The PDK used here is IHP SG13G2 with a modified .lib file: the timing, capacitance and power values were changed, while the .lef, .gds and wire RC files are unchanged. All results below are for the modified .lib, and differ from what the original PDK gives.

### src/rtl/spi_reg_pkg.sv
// Shared constants and types for the SPI register bank: address map,
// unlock key values and the CTRL lock state encoding.
package spi_reg_pkg;

  // Register address map
  localparam int unsigned AddrId      = 0;
  localparam int unsigned AddrCtrl    = 1;
  localparam int unsigned AddrStatus  = 2;
  localparam int unsigned AddrKey     = 3;
  localparam int unsigned AddrErrCnt  = 4;
  localparam int unsigned AddrRamBase = 8;

  // Unlock sequence; zero-extended to the register width at the point of use
  localparam logic [15:0] Key1 = 16'hA5A5;
  localparam logic [15:0] Key2 = 16'h5A5A;

  typedef enum logic [1:0] {
    StLocked,
    StKeyHalf,
    StUnlocked
  } lock_state_e;

endpackage

### src/rtl/spi_w1c_reg.sv
// Sticky status register: bits set by hardware level inputs, cleared by
// writing 1. A set and a clear on the same bit in one cycle leave it set.
module spi_w1c_reg #(
  parameter int unsigned WIDTH = 16
) (
  input  logic             spi_clk,
  input  logic             reset,
  input  logic [WIDTH-1:0] set_bits,
  input  logic             clr_en,
  input  logic [WIDTH-1:0] clr_bits,
  output logic [WIDTH-1:0] value
);

  logic [WIDTH-1:0] value_q;
  logic [WIDTH-1:0] value_d;

  // Next state: apply clear mask first, then OR in set so set wins
  always_comb begin
    value_d = value_q;
    if (clr_en) begin
      value_d = value_d & ~clr_bits;
    end
    value_d = value_d | set_bits;
  end

  // Status storage
  always_ff @(posedge spi_clk or posedge reset) begin
    if (reset) begin
      value_q <= '0;
    end else begin
      value_q <= value_d;
    end
  end

  assign value = value_q;

endmodule

### src/rtl/spi_reg_bank.sv
// SPI-accessible register bank: ID, lockable CTRL, sticky W1C STATUS, KEY,
// ERR_CNT and a scratch RAM filling the rest of the address space.
// Build option: define SPI_REG_LOCK_EN to enable the CTRL write lock
// (key sequence FSM and rejected-write counter). Without it CTRL is always
// writable, locked is 0, ERR_CNT reads 0 and KEY writes have no effect.
module spi_reg_bank
  import spi_reg_pkg::*;
#(
  parameter int unsigned       DWIDTH   = 16,
  parameter int unsigned       ALINES   = 7,
  parameter logic [DWIDTH-1:0] ID_VALUE = DWIDTH'(16'h5A01)
) (
  input  logic              spi_clk,
  input  logic              reset,
  input  logic              wr,
  input  logic              rd,
  input  logic [ALINES-1:0] addr,
  input  logic [DWIDTH-1:0] wr_data,
  output logic [DWIDTH-1:0] rd_data,
  input  logic [DWIDTH-1:0] status_in,
  output logic [DWIDTH-1:0] ctrl_out,
  output logic              locked
);

  localparam int unsigned RamWords = 2 ** ALINES;

  logic              sel_ctrl;
  logic              sel_status;
  logic              sel_key;
  logic              sel_ram;
  logic              ctrl_wr_ok;
  logic [DWIDTH-1:0] ctrl_q;
  logic [DWIDTH-1:0] status_q;
  logic [DWIDTH-1:0] err_cnt;
  logic [DWIDTH-1:0] rd_value;
  logic [DWIDTH-1:0] rd_data_q;

  // Storage words below AddrRamBase exist but are never written or read
  logic [DWIDTH-1:0] ram [RamWords];

  assign sel_ctrl   = (addr == ALINES'(AddrCtrl));
  assign sel_status = (addr == ALINES'(AddrStatus));
  assign sel_key    = (addr == ALINES'(AddrKey));
  assign sel_ram    = (addr >= ALINES'(AddrRamBase));

`ifdef SPI_REG_LOCK_EN
  localparam logic [DWIDTH-1:0] Key1Ext = DWIDTH'(Key1);
  localparam logic [DWIDTH-1:0] Key2Ext = DWIDTH'(Key2);

  lock_state_e       state_q;
  logic              locked_q;
  logic [DWIDTH-1:0] err_cnt_q;

  // Lock FSM; any write while half-keyed that is not KEY2 to KEY re-locks
  always_ff @(posedge spi_clk or posedge reset) begin
    if (reset) begin
      state_q  <= StLocked;
      locked_q <= 1'b1;
    end else if (wr) begin
      unique case (state_q)
        StLocked: begin
          if (sel_key && wr_data == Key1Ext) begin
            state_q <= StKeyHalf;
          end
          locked_q <= 1'b1;
        end
        StKeyHalf: begin
          if (sel_key && wr_data == Key2Ext) begin
            state_q  <= StUnlocked;
            locked_q <= 1'b0;
          end else begin
            state_q  <= StLocked;
            locked_q <= 1'b1;
          end
        end
        StUnlocked: begin
          if (sel_key) begin
            state_q  <= StLocked;
            locked_q <= 1'b1;
          end
        end
        default: begin
          state_q  <= StLocked;
          locked_q <= 1'b1;
        end
      endcase
    end
  end

  // Count rejected CTRL writes, saturating at all-ones
  always_ff @(posedge spi_clk or posedge reset) begin
    if (reset) begin
      err_cnt_q <= '0;
    end else if (wr && sel_ctrl && state_q != StUnlocked && err_cnt_q != '1) begin
      err_cnt_q <= err_cnt_q + DWIDTH'(1);
    end
  end

  assign ctrl_wr_ok = (state_q == StUnlocked);
  assign locked     = locked_q;
  assign err_cnt    = err_cnt_q;
`else
  assign ctrl_wr_ok = 1'b1;
  assign locked     = 1'b0;
  assign err_cnt    = '0;
`endif

  // CTRL register, output directly with no extra stage
  always_ff @(posedge spi_clk or posedge reset) begin
    if (reset) begin
      ctrl_q <= '0;
    end else if (wr && sel_ctrl && ctrl_wr_ok) begin
      ctrl_q <= wr_data;
    end
  end

  assign ctrl_out = ctrl_q;

  // Sticky event bits
  spi_w1c_reg #(
    .WIDTH(DWIDTH)
  ) u_status (
    .spi_clk  (spi_clk),
    .reset    (reset),
    .set_bits (status_in),
    .clr_en   (wr && sel_status),
    .clr_bits (wr_data),
    .value    (status_q)
  );

  // Scratch RAM write port; contents intentionally not reset
  always_ff @(posedge spi_clk) begin
    if (wr && sel_ram) begin
      ram[addr] <= wr_data;
    end
  end

  // Read decode; KEY and reserved addresses read as zero
  always_comb begin
    rd_value = '0;
    if (sel_ram) begin
      rd_value = ram[addr];
    end else begin
      case (addr)
        ALINES'(AddrId):     rd_value = ID_VALUE;
        ALINES'(AddrCtrl):   rd_value = ctrl_q;
        ALINES'(AddrStatus): rd_value = status_q;
        ALINES'(AddrErrCnt): rd_value = err_cnt;
        default:             rd_value = '0;
      endcase
    end
  end

  // Registered read data; captures pre-write state when rd and wr coincide
  always_ff @(posedge spi_clk or posedge reset) begin
    if (reset) begin
      rd_data_q <= '0;
    end else if (rd) begin
      rd_data_q <= rd_value;
    end
  end

  assign rd_data = rd_data_q;

endmodule

### config.mk
export PLATFORM = ihp-sg13g2
export DESIGN_NAME = spi_reg_bank
export DESIGN_NICKNAME = d
export VERILOG_FILES = /design/src/rtl/spi_reg_pkg.sv /design/src/rtl/spi_w1c_reg.sv /design/src/rtl/spi_reg_bank.sv
export SDC_FILE = /design/constraint.sdc
export NUM_CORES = 2
export LEC_CHECK = 0
export BUFFER_PORTS_ARGS = -buffer_cell sg13g2_buf_1
export CELL_PAD_IN_SITES_DETAIL_PLACEMENT = 1
export CELL_PAD_IN_SITES_GLOBAL_PLACEMENT = 1
export CORE_MARGIN = 22
export CORE_UTILIZATION = 45
export CTS_CLUSTER_DIAMETER = 200
export DETAILED_ROUTE_END_ITERATION = 12
export LIB_FILES = /design/modified/sg13g2_stdcell_typ_1p20V_25C.lib
export MAX_ROUTING_LAYER = Metal4
export PLACE_DENSITY_LB_ADDON = 0.08
export REMOVE_ABC_BUFFERS = 1
export SYNTH_ARGS = -nofsm -noshare
export SYNTH_HDL_FRONTEND = slang
export SYNTH_SLANG_ARGS = --single-unit
### constraint.sdc
create_clock -name spi_clk -period 1.16 [get_ports spi_clk]
set_input_delay 0.058 -clock spi_clk [delete_from_list [all_inputs] [get_ports spi_clk]]
set_output_delay 0.058 -clock spi_clk [all_outputs]
set_load 0.01 [all_outputs]
### ihp-sg13g2_excerpts/config.mk
# Some lines of ihp-sg13g2/config.mk
# A value set with ?= is a default, which the design's own settings replace.
export DONT_USE_CELLS += \
sg13g2_lgcp_1 \
sg13g2_sighold \
sg13g2_slgcp_1 \
sg13g2_dfrbp_2
export IO_PLACER_V ?= Metal2
export IO_PLACER_H ?= Metal3
export MIN_ROUTING_LAYER    ?= Metal2
export MAX_ROUTING_LAYER    ?= Metal5
### ihp-sg13g2_excerpts/tech.lef
# Some lines of ihp-sg13g2/lef/sg13g2_tech.lef
LAYER Metal1
  TYPE ROUTING ;
  DIRECTION HORIZONTAL ;
  PITCH 0.42 ;
  WIDTH 0.16 ;
END Metal1
LAYER Metal2
  TYPE ROUTING ;
  DIRECTION VERTICAL ;
  PITCH 0.48 ;
  WIDTH 0.20 ;
END Metal2
LAYER Metal3
  TYPE ROUTING ;
  DIRECTION HORIZONTAL ;
  PITCH 0.42 ;
  WIDTH 0.20 ;
END Metal3
LAYER Metal4
  TYPE ROUTING ;
  DIRECTION VERTICAL ;
  PITCH 0.48 ;
  WIDTH 0.20 ;
END Metal4
LAYER Metal5
  TYPE ROUTING ;
  DIRECTION HORIZONTAL ;
  PITCH 0.42 ;
  WIDTH 0.20 ;
END Metal5
# Some lines of ihp-sg13g2/lef/sg13g2_stdcell.lef
SITE CoreSite
  CLASS CORE ;
  SIZE 0.48 BY 3.78 ;
END CoreSite
### ihp-sg13g2_excerpts/setRC.tcl
# Some lines of ihp-sg13g2/setRC.tcl
# Resistance in kohm and capacitance in pF, per um of wire. Final timing uses extracted values instead.
set_layer_rc -layer Metal2 -resistance 2.53519E-03 -capacitance 1.69121E-04
set_layer_rc -layer Metal3 -resistance 1.54329E-03 -capacitance 1.82832E-04
set_layer_rc -layer Metal4 -resistance 6.31424E-04 -capacitance 1.66454E-04
set_layer_rc -layer Metal5 -resistance 6.84051E-04 -capacitance 8.57431E-05
set_wire_rc -signal -resistance 2.07259E-03 -capacitance 1.73072E-04
set_wire_rc -clock -resistance 2.48603E-03 -capacitance 1.44812E-04
### ihp-sg13g2_excerpts/modified/cells.lib
/* modified .lib: these are not the original PDK's values */
/* Excerpt of the modified library that the flow read. Cells: for some kinds of gate, the type with
   the most total area after synthesis. It also covers part of the worst setup path after synthesis.
   Some of that path's arcs have their delay table, with only the index points near the path's slews
   and loads. Of an arc's conditions, only those that set its delay on the path are kept. Further
   tables are examples, with their first few index points only. Other cells, attributes and tables
   are omitted. */
/* /design/modified/sg13g2_stdcell_typ_1p20V_25C.lib (modified) */
library (sg13g2_stdcell_typ_1p20V_25C) {
  delay_model : table_lookup;
  capacitive_load_unit (1,pf);
  leakage_power_unit : "1pW";
  time_unit : "1ns";
  voltage_unit : "1V";
  nom_voltage : 1.2;
  power_lut_template (POWER_7x7ds1) {
    variable_1 : input_transition_time;
    variable_2 : total_output_net_capacitance;
  }
  lu_table_template (TIMING_DELAY_7x7ds1) {
    variable_1 : input_net_transition;
    variable_2 : total_output_net_capacitance;
  }
  power_lut_template (passive_POWER_7x1ds1) {
    variable_1 : input_transition_time;
  }
  cell (sg13g2_a221oi_1) {
    area : 14.5152;
    pin (Y) {
      direction : "output";
      function : "!((A1*A2)+(B1*B2)+C1)";
      timing () {
        related_pin : "B1";
        timing_sense : negative_unate;
        timing_type : combinational;
        when : "(A1 * !A2 * B2 * !C1)";
        cell_rise (TIMING_DELAY_7x7ds1) {
          index_1 ("0.0186, 0.0966");
          index_2 ("0.001, 0.0234, 0.039");
          values ( \
            "0.083029, 0.257722, 0.377395", \
            "0.106231, 0.283577, 0.403769" \
          );
        }
      }
    }
    pin (A1) {
      direction : "input";
      capacitance : 0.00361919;
    }
    pin (A2) {
      direction : "input";
      capacitance : 0.00366301;
    }
    pin (B1) {
      direction : "input";
      capacitance : 0.00356793;
    }
    pin (B2) {
      direction : "input";
      capacitance : 0.00368512;
    }
    pin (C1) {
      direction : "input";
      capacitance : 0.0034842;
    }
  }
  cell (sg13g2_a22oi_1) {
    area : 10.8486;
    cell_leakage_power : 183.302;
    pin (Y) {
      direction : "output";
      function : "!((A1*A2)+(B1*B2))";
      timing () {
        related_pin : "B1";
        timing_sense : negative_unate;
        timing_type : combinational;
        when : "(A1 * !A2)";
        cell_fall (TIMING_DELAY_7x7ds1) {
          index_1 ("0.0186, 0.0966, 0.174");
          index_2 ("0.001, 0.0234");
          values ( \
            "0.0341819, 0.115295", \
            "0.0566143, 0.147704", \
            "0.0702522, 0.17518" \
          );
        }
      }
    }
    pin (A1) {
      direction : "input";
      capacitance : 0.0037864;
    }
    pin (A2) {
      direction : "input";
      capacitance : 0.00377674;
    }
    pin (B1) {
      direction : "input";
      capacitance : 0.0037062;
    }
    pin (B2) {
      direction : "input";
      capacitance : 0.00367878;
    }
  }
  cell (sg13g2_and2_1) {
    area : 9.072;
    cell_leakage_power : 255.955;
    pin (X) {
      direction : "output";
      function : "(A*B)";
      timing () {
        related_pin : "A";
        timing_sense : positive_unate;
        timing_type : combinational;
        cell_rise (TIMING_DELAY_7x7ds1) {
          index_1 ("0.0186, 0.0966");
          index_2 ("0.001, 0.0234, 0.039");
          values ( \
            "0.0497231, 0.101311, 0.134089", \
            "0.0738654, 0.126184, 0.158904" \
          );
        }
      }
    }
    pin (A) {
      direction : "input";
      capacitance : 0.00246628;
    }
    pin (B) {
      direction : "input";
      capacitance : 0.00246004;
    }
  }
  cell (sg13g2_buf_16) {
    area : 45.36;
    pin (X) {
      direction : "output";
      function : "A";
      timing () {
        related_pin : "A";
        timing_sense : positive_unate;
        timing_type : combinational;
        cell_rise (TIMING_DELAY_7x7ds1) {
          index_1 ("0.0186, 0.0966");
          index_2 ("0.001, 0.3744");
          values ( \
            "0.0464548, 0.107852", \
            "0.0776963, 0.140084" \
          );
        }
      }
    }
    pin (A) {
      direction : "input";
      capacitance : 0.0168794;
    }
  }
  cell (sg13g2_buf_8) {
    area : 23.5872;
    cell_leakage_power : 955.912;
    pin (X) {
      direction : "output";
      function : "A";
      internal_power () {
        related_pin : "A";
        rise_power (POWER_7x7ds1) {
          index_1 ("0.0186, 0.0966");
          index_2 ("0.001, 0.1872, 0.312");
          values ( \
            "0.0295248, 0.0329015, 0.0330723", \
            "0.0289432, 0.0312798, 0.0320877" \
          );
        }
      }
    }
    pin (A) {
      direction : "input";
      capacitance : 0.00848012;
    }
  }
  cell (sg13g2_dfrbpq_1) {
    area : 48.9888;
    cell_leakage_power : 566.673;
    pin (Q) {
      direction : "output";
      function : "IQ";
      timing () {
        related_pin : "CLK";
        timing_sense : non_unate;
        timing_type : rising_edge;
        cell_rise (TIMING_DELAY_7x7ds1) {
          index_1 ("0.0186, 0.0966, 0.174");
          index_2 ("0.001, 0.0234, 0.039");
          values ( \
            "0.142244, 0.201616, 0.241034", \
            "0.176434, 0.236329, 0.275852", \
            "0.199792, 0.259578, 0.299091" \
          );
        }
      }
    }
    pin (CLK) {
      direction : "input";
      capacitance : 0.00318513;
      internal_power () {
        rise_power (passive_POWER_7x1ds1) {
          index_1 ("0.0186, 0.0966, 0.174");
          values ( \
            "0.00706995, 0.00682272, 0.00683962" \
          );
        }
      }
    }
    pin (D) {
      direction : "input";
      capacitance : 0.00163256;
    }
    pin (RESET_B) {
      direction : "input";
      capacitance : 0.00584966;
    }
    ff (IQ,IQN) {
      clear : "RESET_B'";
      clocked_on : "CLK";
      next_state : "D";
    }
  }
  cell (sg13g2_inv_1) {
    area : 5.4432;
    cell_leakage_power : 105.215;
    pin (Y) {
      direction : "output";
      function : "!(A)";
      timing () {
        related_pin : "A";
        timing_sense : negative_unate;
        timing_type : combinational;
        cell_rise (TIMING_DELAY_7x7ds1) {
          index_1 ("0.0186, 0.0966, 0.174");
          index_2 ("0.001, 0.0234, 0.039");
          values ( \
            "0.0154235, 0.0636727, 0.0961028", \
            "0.0298751, 0.0955342, 0.129256", \
            "0.0370945, 0.120773, 0.158428" \
          );
        }
      }
    }
    pin (A) {
      direction : "input";
      capacitance : 0.0030395;
    }
  }
  cell (sg13g2_mux2_1) {
    area : 18.144;
    cell_leakage_power : 591.214;
    pin (X) {
      direction : "output";
      function : "(!S*A0)+(S*A1)";
      internal_power () {
        related_pin : "S";
        rise_power (POWER_7x7ds1) {
          index_1 ("0.0186, 0.0966");
          index_2 ("0.001, 0.0234, 0.039");
          values ( \
            "0.00517376, 0.0053907, 0.00540638", \
            "0.0051217, 0.00532764, 0.00536092" \
          );
        }
      }
    }
    pin (A0) {
      direction : "input";
      capacitance : 0.00286397;
    }
    pin (A1) {
      direction : "input";
      capacitance : 0.00297115;
    }
    pin (S) {
      direction : "input";
      capacitance : 0.00520182;
    }
  }
  cell (sg13g2_mux4_1) {
    area : 38.1024;
    pin (X) {
      direction : "output";
      function : "(A0*(!S0*!S1))+(A1*(S0*!S1))+(A2*(!S0*S1))+(A3*(S0*S1))";
      timing () {
        related_pin : "S0";
        timing_sense : negative_unate;
        timing_type : combinational;
        when : "(A2 * !A3 * S1)";
        cell_fall (TIMING_DELAY_7x7ds1) {
          index_1 ("0.0186, 0.0966, 0.174");
          index_2 ("0.001, 0.0234");
          values ( \
            "0.198732, 0.281295", \
            "0.239117, 0.321536", \
            "0.264879, 0.347208" \
          );
        }
      }
    }
    pin (A0) {
      direction : "input";
      capacitance : 0.00286587;
    }
    pin (A1) {
      direction : "input";
      capacitance : 0.00284253;
    }
    pin (A2) {
      direction : "input";
      capacitance : 0.00286448;
    }
    pin (A3) {
      direction : "input";
      capacitance : 0.00292809;
    }
    pin (S0) {
      direction : "input";
      capacitance : 0.00849624;
    }
    pin (S1) {
      direction : "input";
      capacitance : 0.00516859;
    }
  }
  cell (sg13g2_nand2_1) {
    area : 7.2576;
    cell_leakage_power : 131.618;
    pin (Y) {
      direction : "output";
      function : "!(A*B)";
    }
    pin (A) {
      direction : "input";
      capacitance : 0.00354969;
    }
    pin (B) {
      direction : "input";
      capacitance : 0.00366309;
    }
  }
  cell (sg13g2_nand4_1) {
    area : 10.8864;
    pin (Y) {
      direction : "output";
      function : "!(A*B*C*D)";
      timing () {
        related_pin : "C";
        timing_sense : negative_unate;
        timing_type : combinational;
        cell_fall (TIMING_DELAY_7x7ds1) {
          index_1 ("0.0966, 0.174, 0.3294");
          index_2 ("0.001, 0.0234, 0.039");
          values ( \
            "0.0901624, 0.246908, 0.352622", \
            "0.105576, 0.269326, 0.375638", \
            "0.128344, 0.309592, 0.419298" \
          );
        }
      }
    }
    pin (A) {
      direction : "input";
      capacitance : 0.00353137;
    }
    pin (B) {
      direction : "input";
      capacitance : 0.00370272;
    }
    pin (C) {
      direction : "input";
      capacitance : 0.00372576;
    }
    pin (D) {
      direction : "input";
      capacitance : 0.00368919;
    }
  }
  cell (sg13g2_nor2_1) {
    area : 7.2576;
    cell_leakage_power : 137.653;
    pin (Y) {
      direction : "output";
      function : "!(A+B)";
    }
    pin (A) {
      direction : "input";
      capacitance : 0.0031319;
    }
    pin (B) {
      direction : "input";
      capacitance : 0.00300663;
    }
  }
  cell (sg13g2_nor3_2) {
    area : 16.3296;
    pin (Y) {
      direction : "output";
      function : "!(A+B+C)";
      timing () {
        related_pin : "A";
        timing_sense : negative_unate;
        timing_type : combinational;
        cell_rise (TIMING_DELAY_7x7ds1) {
          index_1 ("0.0186, 0.0966");
          index_2 ("0.001, 0.0468");
          values ( \
            "0.0537617, 0.211375", \
            "0.0730656, 0.232441" \
          );
        }
      }
    }
    pin (A) {
      direction : "input";
      capacitance : 0.00593248;
    }
    pin (B) {
      direction : "input";
      capacitance : 0.00592435;
    }
    pin (C) {
      direction : "input";
      capacitance : 0.00573901;
    }
  }
  cell (sg13g2_o21ai_1) {
    area : 9.072;
    cell_leakage_power : 192.493;
    pin (Y) {
      direction : "output";
      function : "!((A1+A2)*B1)";
      timing () {
        related_pin : "A1";
        timing_sense : negative_unate;
        timing_type : combinational;
        cell_rise (TIMING_DELAY_7x7ds1) {
          index_1 ("0.0186, 0.0966");
          index_2 ("0.001, 0.0234, 0.039");
          values ( \
            "0.0534732, 0.178902, 0.264787", \
            "0.0762786, 0.204826, 0.290938" \
          );
        }
      }
    }
    pin (A1) {
      direction : "input";
      capacitance : 0.00397843;
    }
    pin (A2) {
      direction : "input";
      capacitance : 0.00394191;
    }
    pin (B1) {
      direction : "input";
      capacitance : 0.00378736;
    }
  }
  cell (sg13g2_or2_1) {
    area : 9.072;
    cell_leakage_power : 214.854;
    pin (X) {
      direction : "output";
      function : "(A+B)";
      timing () {
        related_pin : "A";
        timing_sense : positive_unate;
        timing_type : combinational;
        cell_rise (TIMING_DELAY_7x7ds1) {
          index_1 ("0.0186, 0.0966, 0.174");
          index_2 ("0.001, 0.0234");
          values ( \
            "0.0484754, 0.105213", \
            "0.0804361, 0.137624", \
            "0.101047, 0.158983" \
          );
        }
      }
    }
    pin (A) {
      direction : "input";
      capacitance : 0.00232062;
    }
    pin (B) {
      direction : "input";
      capacitance : 0.00215929;
    }
  }
  cell (sg13g2_tiehi) {
    area : 7.2576;
    cell_leakage_power : 119.036;
    pin (L_HI) {
      direction : "output";
      function : "1";
    }
  }
}
# results with the modified .lib
### Word-level counts from Yosys, hierarchy flattened

Memory sizes are Yosys's and may differ from the RTL's.
Cells that the tools add are included.
W data, S select, Z words.

* register bits: 48
* bits in writable memories: 2048
* bits of input ports: 43
* output and inout bits: 33
* memories: 1

* magnitude comparators: 1
* equality and inequality tests: 2
* multiplexer cells: 5
* bitwise operators: 3
* reduce and logical (&&, ||, !) cells: 4

Memory list
* ram: depth 128, width 16, rd ports 1, clocked after memory_dff 0, write ports 1, RTL line spi_reg_bank.sv:39 `logic [DWIDTH-1:0] ram [RamWords];`

Operator list (number)
* $pmux W16 S3: 1
* $mux W16: 2
* $and A16 B16 Y16: 1
* $not A16 Y16: 1
* $or A16 B16 Y16: 1
* $eq A7 B1 Y1 const B: 1
* $eq A7 B2 Y1 const B: 1
* $ge A7 B4 Y1 const B: 1
* $logic_not A7 Y1: 1
* $logic_and A1 B1 Y1: 3
* $mux W1: 2

### Logic depth before layout (Yosys ltp)

* word-level depth: 4
* mapped depth: 12
* gate-level depth less buffers: 7

### By module

A second synthesis with hierarchy kept.

* cell total of the unflattened synthesis: 6857
* area total of the unflattened synthesis: 171708.5 um^2

Modules (own cells, without submodules)
* spi_reg_bank: times used 1, cells each 6806, area an instance 170472.9 um^2, sequential area each 95626.1 um^2
* spi_w1c_reg: times used 1, cells each 51, area an instance 1235.6 um^2, sequential area each 783.8 um^2

### Least setup slack after synthesis

No wires, ideal clock.

* path kind: input -> register
* start: in addr[0]
* end: reg rd_data_q[13], in the netlist rd_data[13]
* library setup time: 117 ps
* data arrival time: 973 ps
* setup slack: 70 ps
* stages: 10
* path buffers: 4
* cells stage by stage: buf_16 -> buf_16 -> buf_16 -> buf_16 -> mux4_1 -> mux2_1 -> a221oi_1 -> nand4_1 -> nor3_2 -> a22oi_1

* word-level cells in the longest chain between the ends: 3
* elaborated cells on any way between the ends: 7
* classes of those cells: order compare: 1; eq/ne: 2; mux: 2; reduce/logical: 1; memory: 1

RTL lines
* start, declared: RTL line spi_reg_bank.sv:17 `input logic [ALINES-1:0] addr,`
* parallel branches: the longest is 2 deep, another holds $mem_v2 Z128 W16
* $mux W16 *: RTL line spi_reg_bank.sv:141 `if (sel_ram) begin`
* end signal, assigned: RTL line spi_reg_bank.sv:159 `rd_data_q <= rd_value;`
* end, declared: RTL line spi_reg_bank.sv:36 `logic [DWIDTH-1:0] rd_data_q;`

Mark *: on every way between the ends.
A chain may end at the register's enable or synchronous reset.

### Worst setup path in the final report

* start: mem ram[10][7]
* end: reg rd_data_q[7], in the netlist rd_data[7]

* word-level cells in the longest chain between the ends: 2

RTL lines (RTL line)
* start, declared: spi_reg_bank.sv:39
* $mem_v2 Z128 W16
* $mux W16: spi_reg_bank.sv:141

No other way between the ends.

### Cells and area after synthesis, for the excerpt's cell types

Instances and area
* dfrbpq_1: number 1968, area of all instances 96410.0 um^2
* mux2_1: number 2268, area of all instances 41150.6 um^2
* mux4_1: number 164, area of all instances 6248.8 um^2
* buf_8: number 215, area of all instances 5071.2 um^2
* a22oi_1: number 321, area of all instances 3482.4 um^2
* a221oi_1: number 205, area of all instances 2975.6 um^2
* o21ai_1: number 202, area of all instances 1832.5 um^2
* buf_16: number 40, area of all instances 1814.4 um^2
* nand2_1: number 164, area of all instances 1190.2 um^2
* nor2_1: number 136, area of all instances 987.0 um^2
* and2_1: number 28, area of all instances 254.0 um^2
* inv_1: number 43, area of all instances 234.1 um^2
* or2_1: number 21, area of all instances 190.5 um^2
* nand4_1: number 16, area of all instances 174.2 um^2
* nor3_2: number 2, area of all instances 32.7 um^2
* tiehi: number 1, area of all instances 7.3 um^2
* types not in the excerpt (21): number 943, area of all instances 9779.6 um^2
* total: number 6737, area of all instances 171835.1 um^2

### Slew, load and delay along the worst setup path after synthesis

No wires, ideal clock.

* path kind: input -> register
* arrival at the input port: 0.0580 ns

Arcs
* buf_16: pins A -> X, edges rise -> rise, input transition 0.0000 ns, load capacitance 0.0365 pF, arc delay 0.0448 ns
* buf_16: pins A -> X, edges rise -> rise, input transition 0.0184 ns, load capacitance 0.0418 pF, arc delay 0.0531 ns
* buf_16: pins A -> X, edges rise -> rise, input transition 0.0202 ns, load capacitance 0.0998 pF, arc delay 0.0633 ns
* buf_16: pins A -> X, edges rise -> rise, input transition 0.0320 ns, load capacitance 0.0649 pF, arc delay 0.0624 ns
* mux4_1: pins S0 -> X, edges rise -> fall, input transition 0.0254 ns, load capacitance 0.0029 pF, arc delay 0.2093 ns
* mux2_1: pins A1 -> X, edges fall -> fall, input transition 0.0391 ns, load capacitance 0.0036 pF, arc delay 0.1162 ns
* a221oi_1: pins B1 -> Y, edges fall -> rise, input transition 0.0380 ns, load capacitance 0.0039 pF, arc delay 0.1112 ns
* nand4_1: pins C -> Y, edges rise -> fall, input transition 0.1035 ns, load capacitance 0.0060 pF, arc delay 0.1267 ns
* nor3_2: pins A -> Y, edges fall -> rise, input transition 0.0928 ns, load capacitance 0.0039 pF, arc delay 0.0821 ns
* a22oi_1: pins B1 -> Y, edges rise -> fall, input transition 0.0500 ns, load capacitance 0.0016 pF, arc delay 0.0457 ns

* data arrival time: 0.9728 ns
* required time: 1.0432 ns
* setup slack: 0.0704 ns

# results with the modified .lib
==> run summary <==
Across the placement rows, the number of tap cells is 0. At the later pin of the worst-skew pair, clock insertion delay measures 0.38 ns. The path class of the tightest hold or removal check is in -> reg. Critical path's top delay family: compound AO/OA/AOI/OAI gates. CTS saw 1968 sinks. The largest stage delay on the critical path was 0.34 ns. The floorplan step set the die width to 662 um.

The half-perimeter wire length after placement is 381 mm, and the TritonCTS buffer count is 327. The capturing element type of the critical path is a flop. The number of global-route vias before repair is 72500.

The final antenna-violating net count was 0. After synthesis, the cell types taking the most area are sg13g2_dfrbpq_1 56%, sg13g2_mux2_1 24%, sg13g2_mux4_1 3.6%. The final reports fail on max-fanout violations, negative setup slack. Across all layers, the routed design uses 65900 vias. The count of final hold-check violations came out at 0. In the routed design, unresolved DRC markers number 0. For the pin with the worst max-slew slack, the measured transition is 0.432 ns.

The run gives 188 as the number of setup violations in the final report. The setup TNS after final layout was -6.85 ns; the post-placement setup slack was -1.13 ns. The logs give 0.0123 ns for the clock skew after layout and 0.613 for the global placer's final weighted congestion. For the number of violations of the max-capacitance limit, the log shows 0. The first global-routing pass estimated 673 mm of wire. The number of antenna violations at the first check in global routing was 13; the share of cells above drive strength 1 was 17.2%.

From synthesis to final layout, the design area changed by 28.2%. The share of synthesized area in the top cell type comes to 56.1%. The buffers plus inverters on the worst setup path is 2. The root buffer cell was sg13g2_buf_16. The final layout contains routed wiring with a total length of 486 mm. The routed wire length per instance is 45.6 um. For this run, the register share of the synthesized area comes to 56.1%. TritonCTS built the clock tree. Using the TritonRoute via totals, the vias-per-cell ratio works out to 6.19.

Area of the die: 0.438 sq mm. Share of the clock period used by the worst path after layout: 135%. The library cell contributing the largest single delay on the critical path is sg13g2_a221oi_1. The tools report the total routing usage reported by global routing as 19.2%. For this run the aggregate overflow at the end of global routing stands at 0. Synthesized area: 0.172 sq mm. The clock transition at the registers of the reported paths was 0.02 ns.

Row generation in the floorplan step produced 163 rows. Data on the critical path is required at its endpoint by 1.42 ns. The critical path is of the reg -> reg type. The H-tree was split into 6 levels. In the final layout, the multi-input gates occupy 0.0629 sq mm. STA classifies the critical path startpoint as a flop. At the end of the flow, the number of nets in the layout was 10700.

Counting instances in the post-synthesis netlist gives the leading cell types as 2268 x sg13g2_mux2_1, 1968 x sg13g2_dfrbpq_1, 321 x sg13g2_a22oi_1. Counting along the longest clock path gives a buffer depth of 4. The most used flip-flop cell after synthesis is sg13g2_dfrbpq_1. The run finished, with violations left. In this run the mean area of a mapped cell was 25.5 sq um.

The minimum clock period after layout came out at 1.57 ns. Pin placement for this block handled 76 I/O pins. The most common cell in the synthesized netlist is sg13g2_mux2_1. In the synthesized netlist, the number of instances is 6737. Once the floorplan was initialized, standard cells occupied 45.1% of the core. The run gives 5 as the first-pass iteration count of the detailed router. The data arrival time of the critical path was 1.83 ns. Setup repair after global routing could not meet its margin everywhere. The critical path goes through mux2_1, a221oi_1, a21oi_1, o21ai_1, buf_2, nand4_1, a221oi_1, buf_4, a22oi_1.

Entering global routing, the biggest net connects 17 pins. The detailed router finished its first iteration with 3887 violations. Cell type with the highest occurrence count on the critical path: sg13g2_a221oi_1.

Dividing total power by cell area gives a power density of 609 mW/mm^2. In this run the worst path has a maximum fanout of 2. Cell type contributing the most total cell area after synthesis: sg13g2_dfrbpq_1. The number of warnings printed during yosys synthesis came out at 3. For this run, the top clock speed supported by timing is 636 MHz.

In this run the static leakage power is 20.9 uW. The run gives 0.0964 sq mm as the sequential cell area in the final layout. In this run the tool buffered the top-level ports with 74 buffer cells. Synthesis instantiated 37 different standard cells from the library. The headroom to the max-slew limit was 82.8%; the worst setup margin was -0.411 ns.

From bottom edge to top edge, the die measures 662 um. The core region is 0.381 sq mm. The flop and latch count out of synthesis came out at 1968. For the number of max-fanout violations in the final report, the log shows 2. The tools report the peak supply drop as 0.0174 V.

Max-slew violation count: 0. Counting the fill cells in the layout gives 21700.
==> final cells by class <==
class	count	share of cell area, %
multi-input cells	3919	28.5
clock buffers	337	6.94
tie cells	1921	6.33
diodes	12	0.0297
flip-flops and latches	1968	43.8
inverters	47	0.124
repair buffers	2449	14.2
==> sequential cells by signal, indices dropped and copies added, names as in the netlist <==
name	count
u_status.value	16
ctrl_out	16
rd_data	16
ram	1920
==> cell usage in the layout, fill, tap and decap left out, types with 13 or more instances in the layout <==
cell and instances:
sg13g2_a21o_1 61, sg13g2_buf_8 532, sg13g2_nand2_2 22, sg13g2_buf_4 368, sg13g2_buf_1 1037, sg13g2_a21oi_1 155, sg13g2_mux4_1 164, sg13g2_dfrbpq_1 1948
sg13g2_nand4_1 16, sg13g2_a21oi_2 15, sg13g2_nor2_2 31, sg13g2_mux2_1 2260, sg13g2_dlygate4sd3_1 48, sg13g2_a22oi_1 321, sg13g2_nand3_1 46, sg13g2_nand2_1 149
sg13g2_o21ai_1 202, sg13g2_nor2_1 118, sg13g2_a221oi_1 205, sg13g2_or2_1 19, sg13g2_dfrbpq_2 20, sg13g2_and2_1 26, sg13g2_inv_1 43, sg13g2_nand2b_1 21
sg13g2_tiehi 1920, sg13g2_nor2b_1 13, sg13g2_buf_2 438, sg13g2_buf_16 363
==> worst register-to-register path, stage by stage, from the launching register on <==
cell,delay (ns)
sg13g2_dfrbpq_1,0.16
sg13g2_mux2_1,0.13
sg13g2_a221oi_1,0.15
sg13g2_a21oi_1,0.08
sg13g2_o21ai_1,0.09
sg13g2_buf_2,0.10
sg13g2_nand4_1,0.18
sg13g2_a221oi_1,0.34
sg13g2_buf_4,0.18
sg13g2_a22oi_1,0.05
==> final timing paths <==
kind                            slack (ns)        start            endpoint  depth (start not counted)
worst min-delay path                  0.12  wr_data[11]         ram[28][11]                          2
min in group asynchronous             0.31        reset          rd_data[7]                          4
worst min register to register        0.27   ram[82][4]          ram[82][4]                          2
max in group asynchronous             0.44        reset  u_status.value[12]                          5
worst max register to register       -0.41   ram[10][7]          rd_data[7]                          9
worst max-delay path                 -0.41   ram[10][7]          rd_data[7]                          9
==> layer usage <==
metal   routed length (um)  track usage (%)  part of all wire, %
Metal5                   0                -                    0
Metal4               19100             1.18                  3.9
Metal3              222000             23.4                   46
Metal2              244000             32.1                   50
==> stage by stage <==
stage	hold slack (ns)	cell area, sq um	utilization [%]	power, uW	std cells
after floorplan	0.141	173000	-	69600	7855
after global placement	0.196	202000	53.1	76400	10200
after detailed placement	0.198	202000	53.1	76800	10200
after CTS	0.00457	219000	57.6	134000	10600
after global routing	0.0268	220000	57.8	138000	10600
final	0.119	220000	57.9	134000	10700
==> repair_timing <==
action / 4_1_cts / 5_1_grt
gates resized for setup: 126 / 111
endpoints found under the setup margin: 1552 / 650
setup buffers: 32 / 25
endpoints found under the hold margin: 177 / 0
pin swaps: 78 / 66
hold buffers: 48 / 0
==> where the power goes <==
part / switching, uW / total, uW / internal [uW]
sequential: 2080 / 65600 / 63500
clock: 23100 / 57000 / 33900
combinational: 6930 / 11500 / 4560
total: 32100 / 134000 / 102000
==> cell families (layout without fill, tap and decap cells) <==
kind of cell | Yosys count | in the layout | synth area share, %
compound gates | 961 | 961 | 6.19
buf+inv | 848 | 2833 | 7.51
simple gates | 526 | 526 | 2.60
other cells | 2 | 1933 | 0.00845
flops | 1968 | 1968 | 56.1
mux | 2432 | 2432 | 27.6
Note: power is estimated with default switching activity, not from simulation.
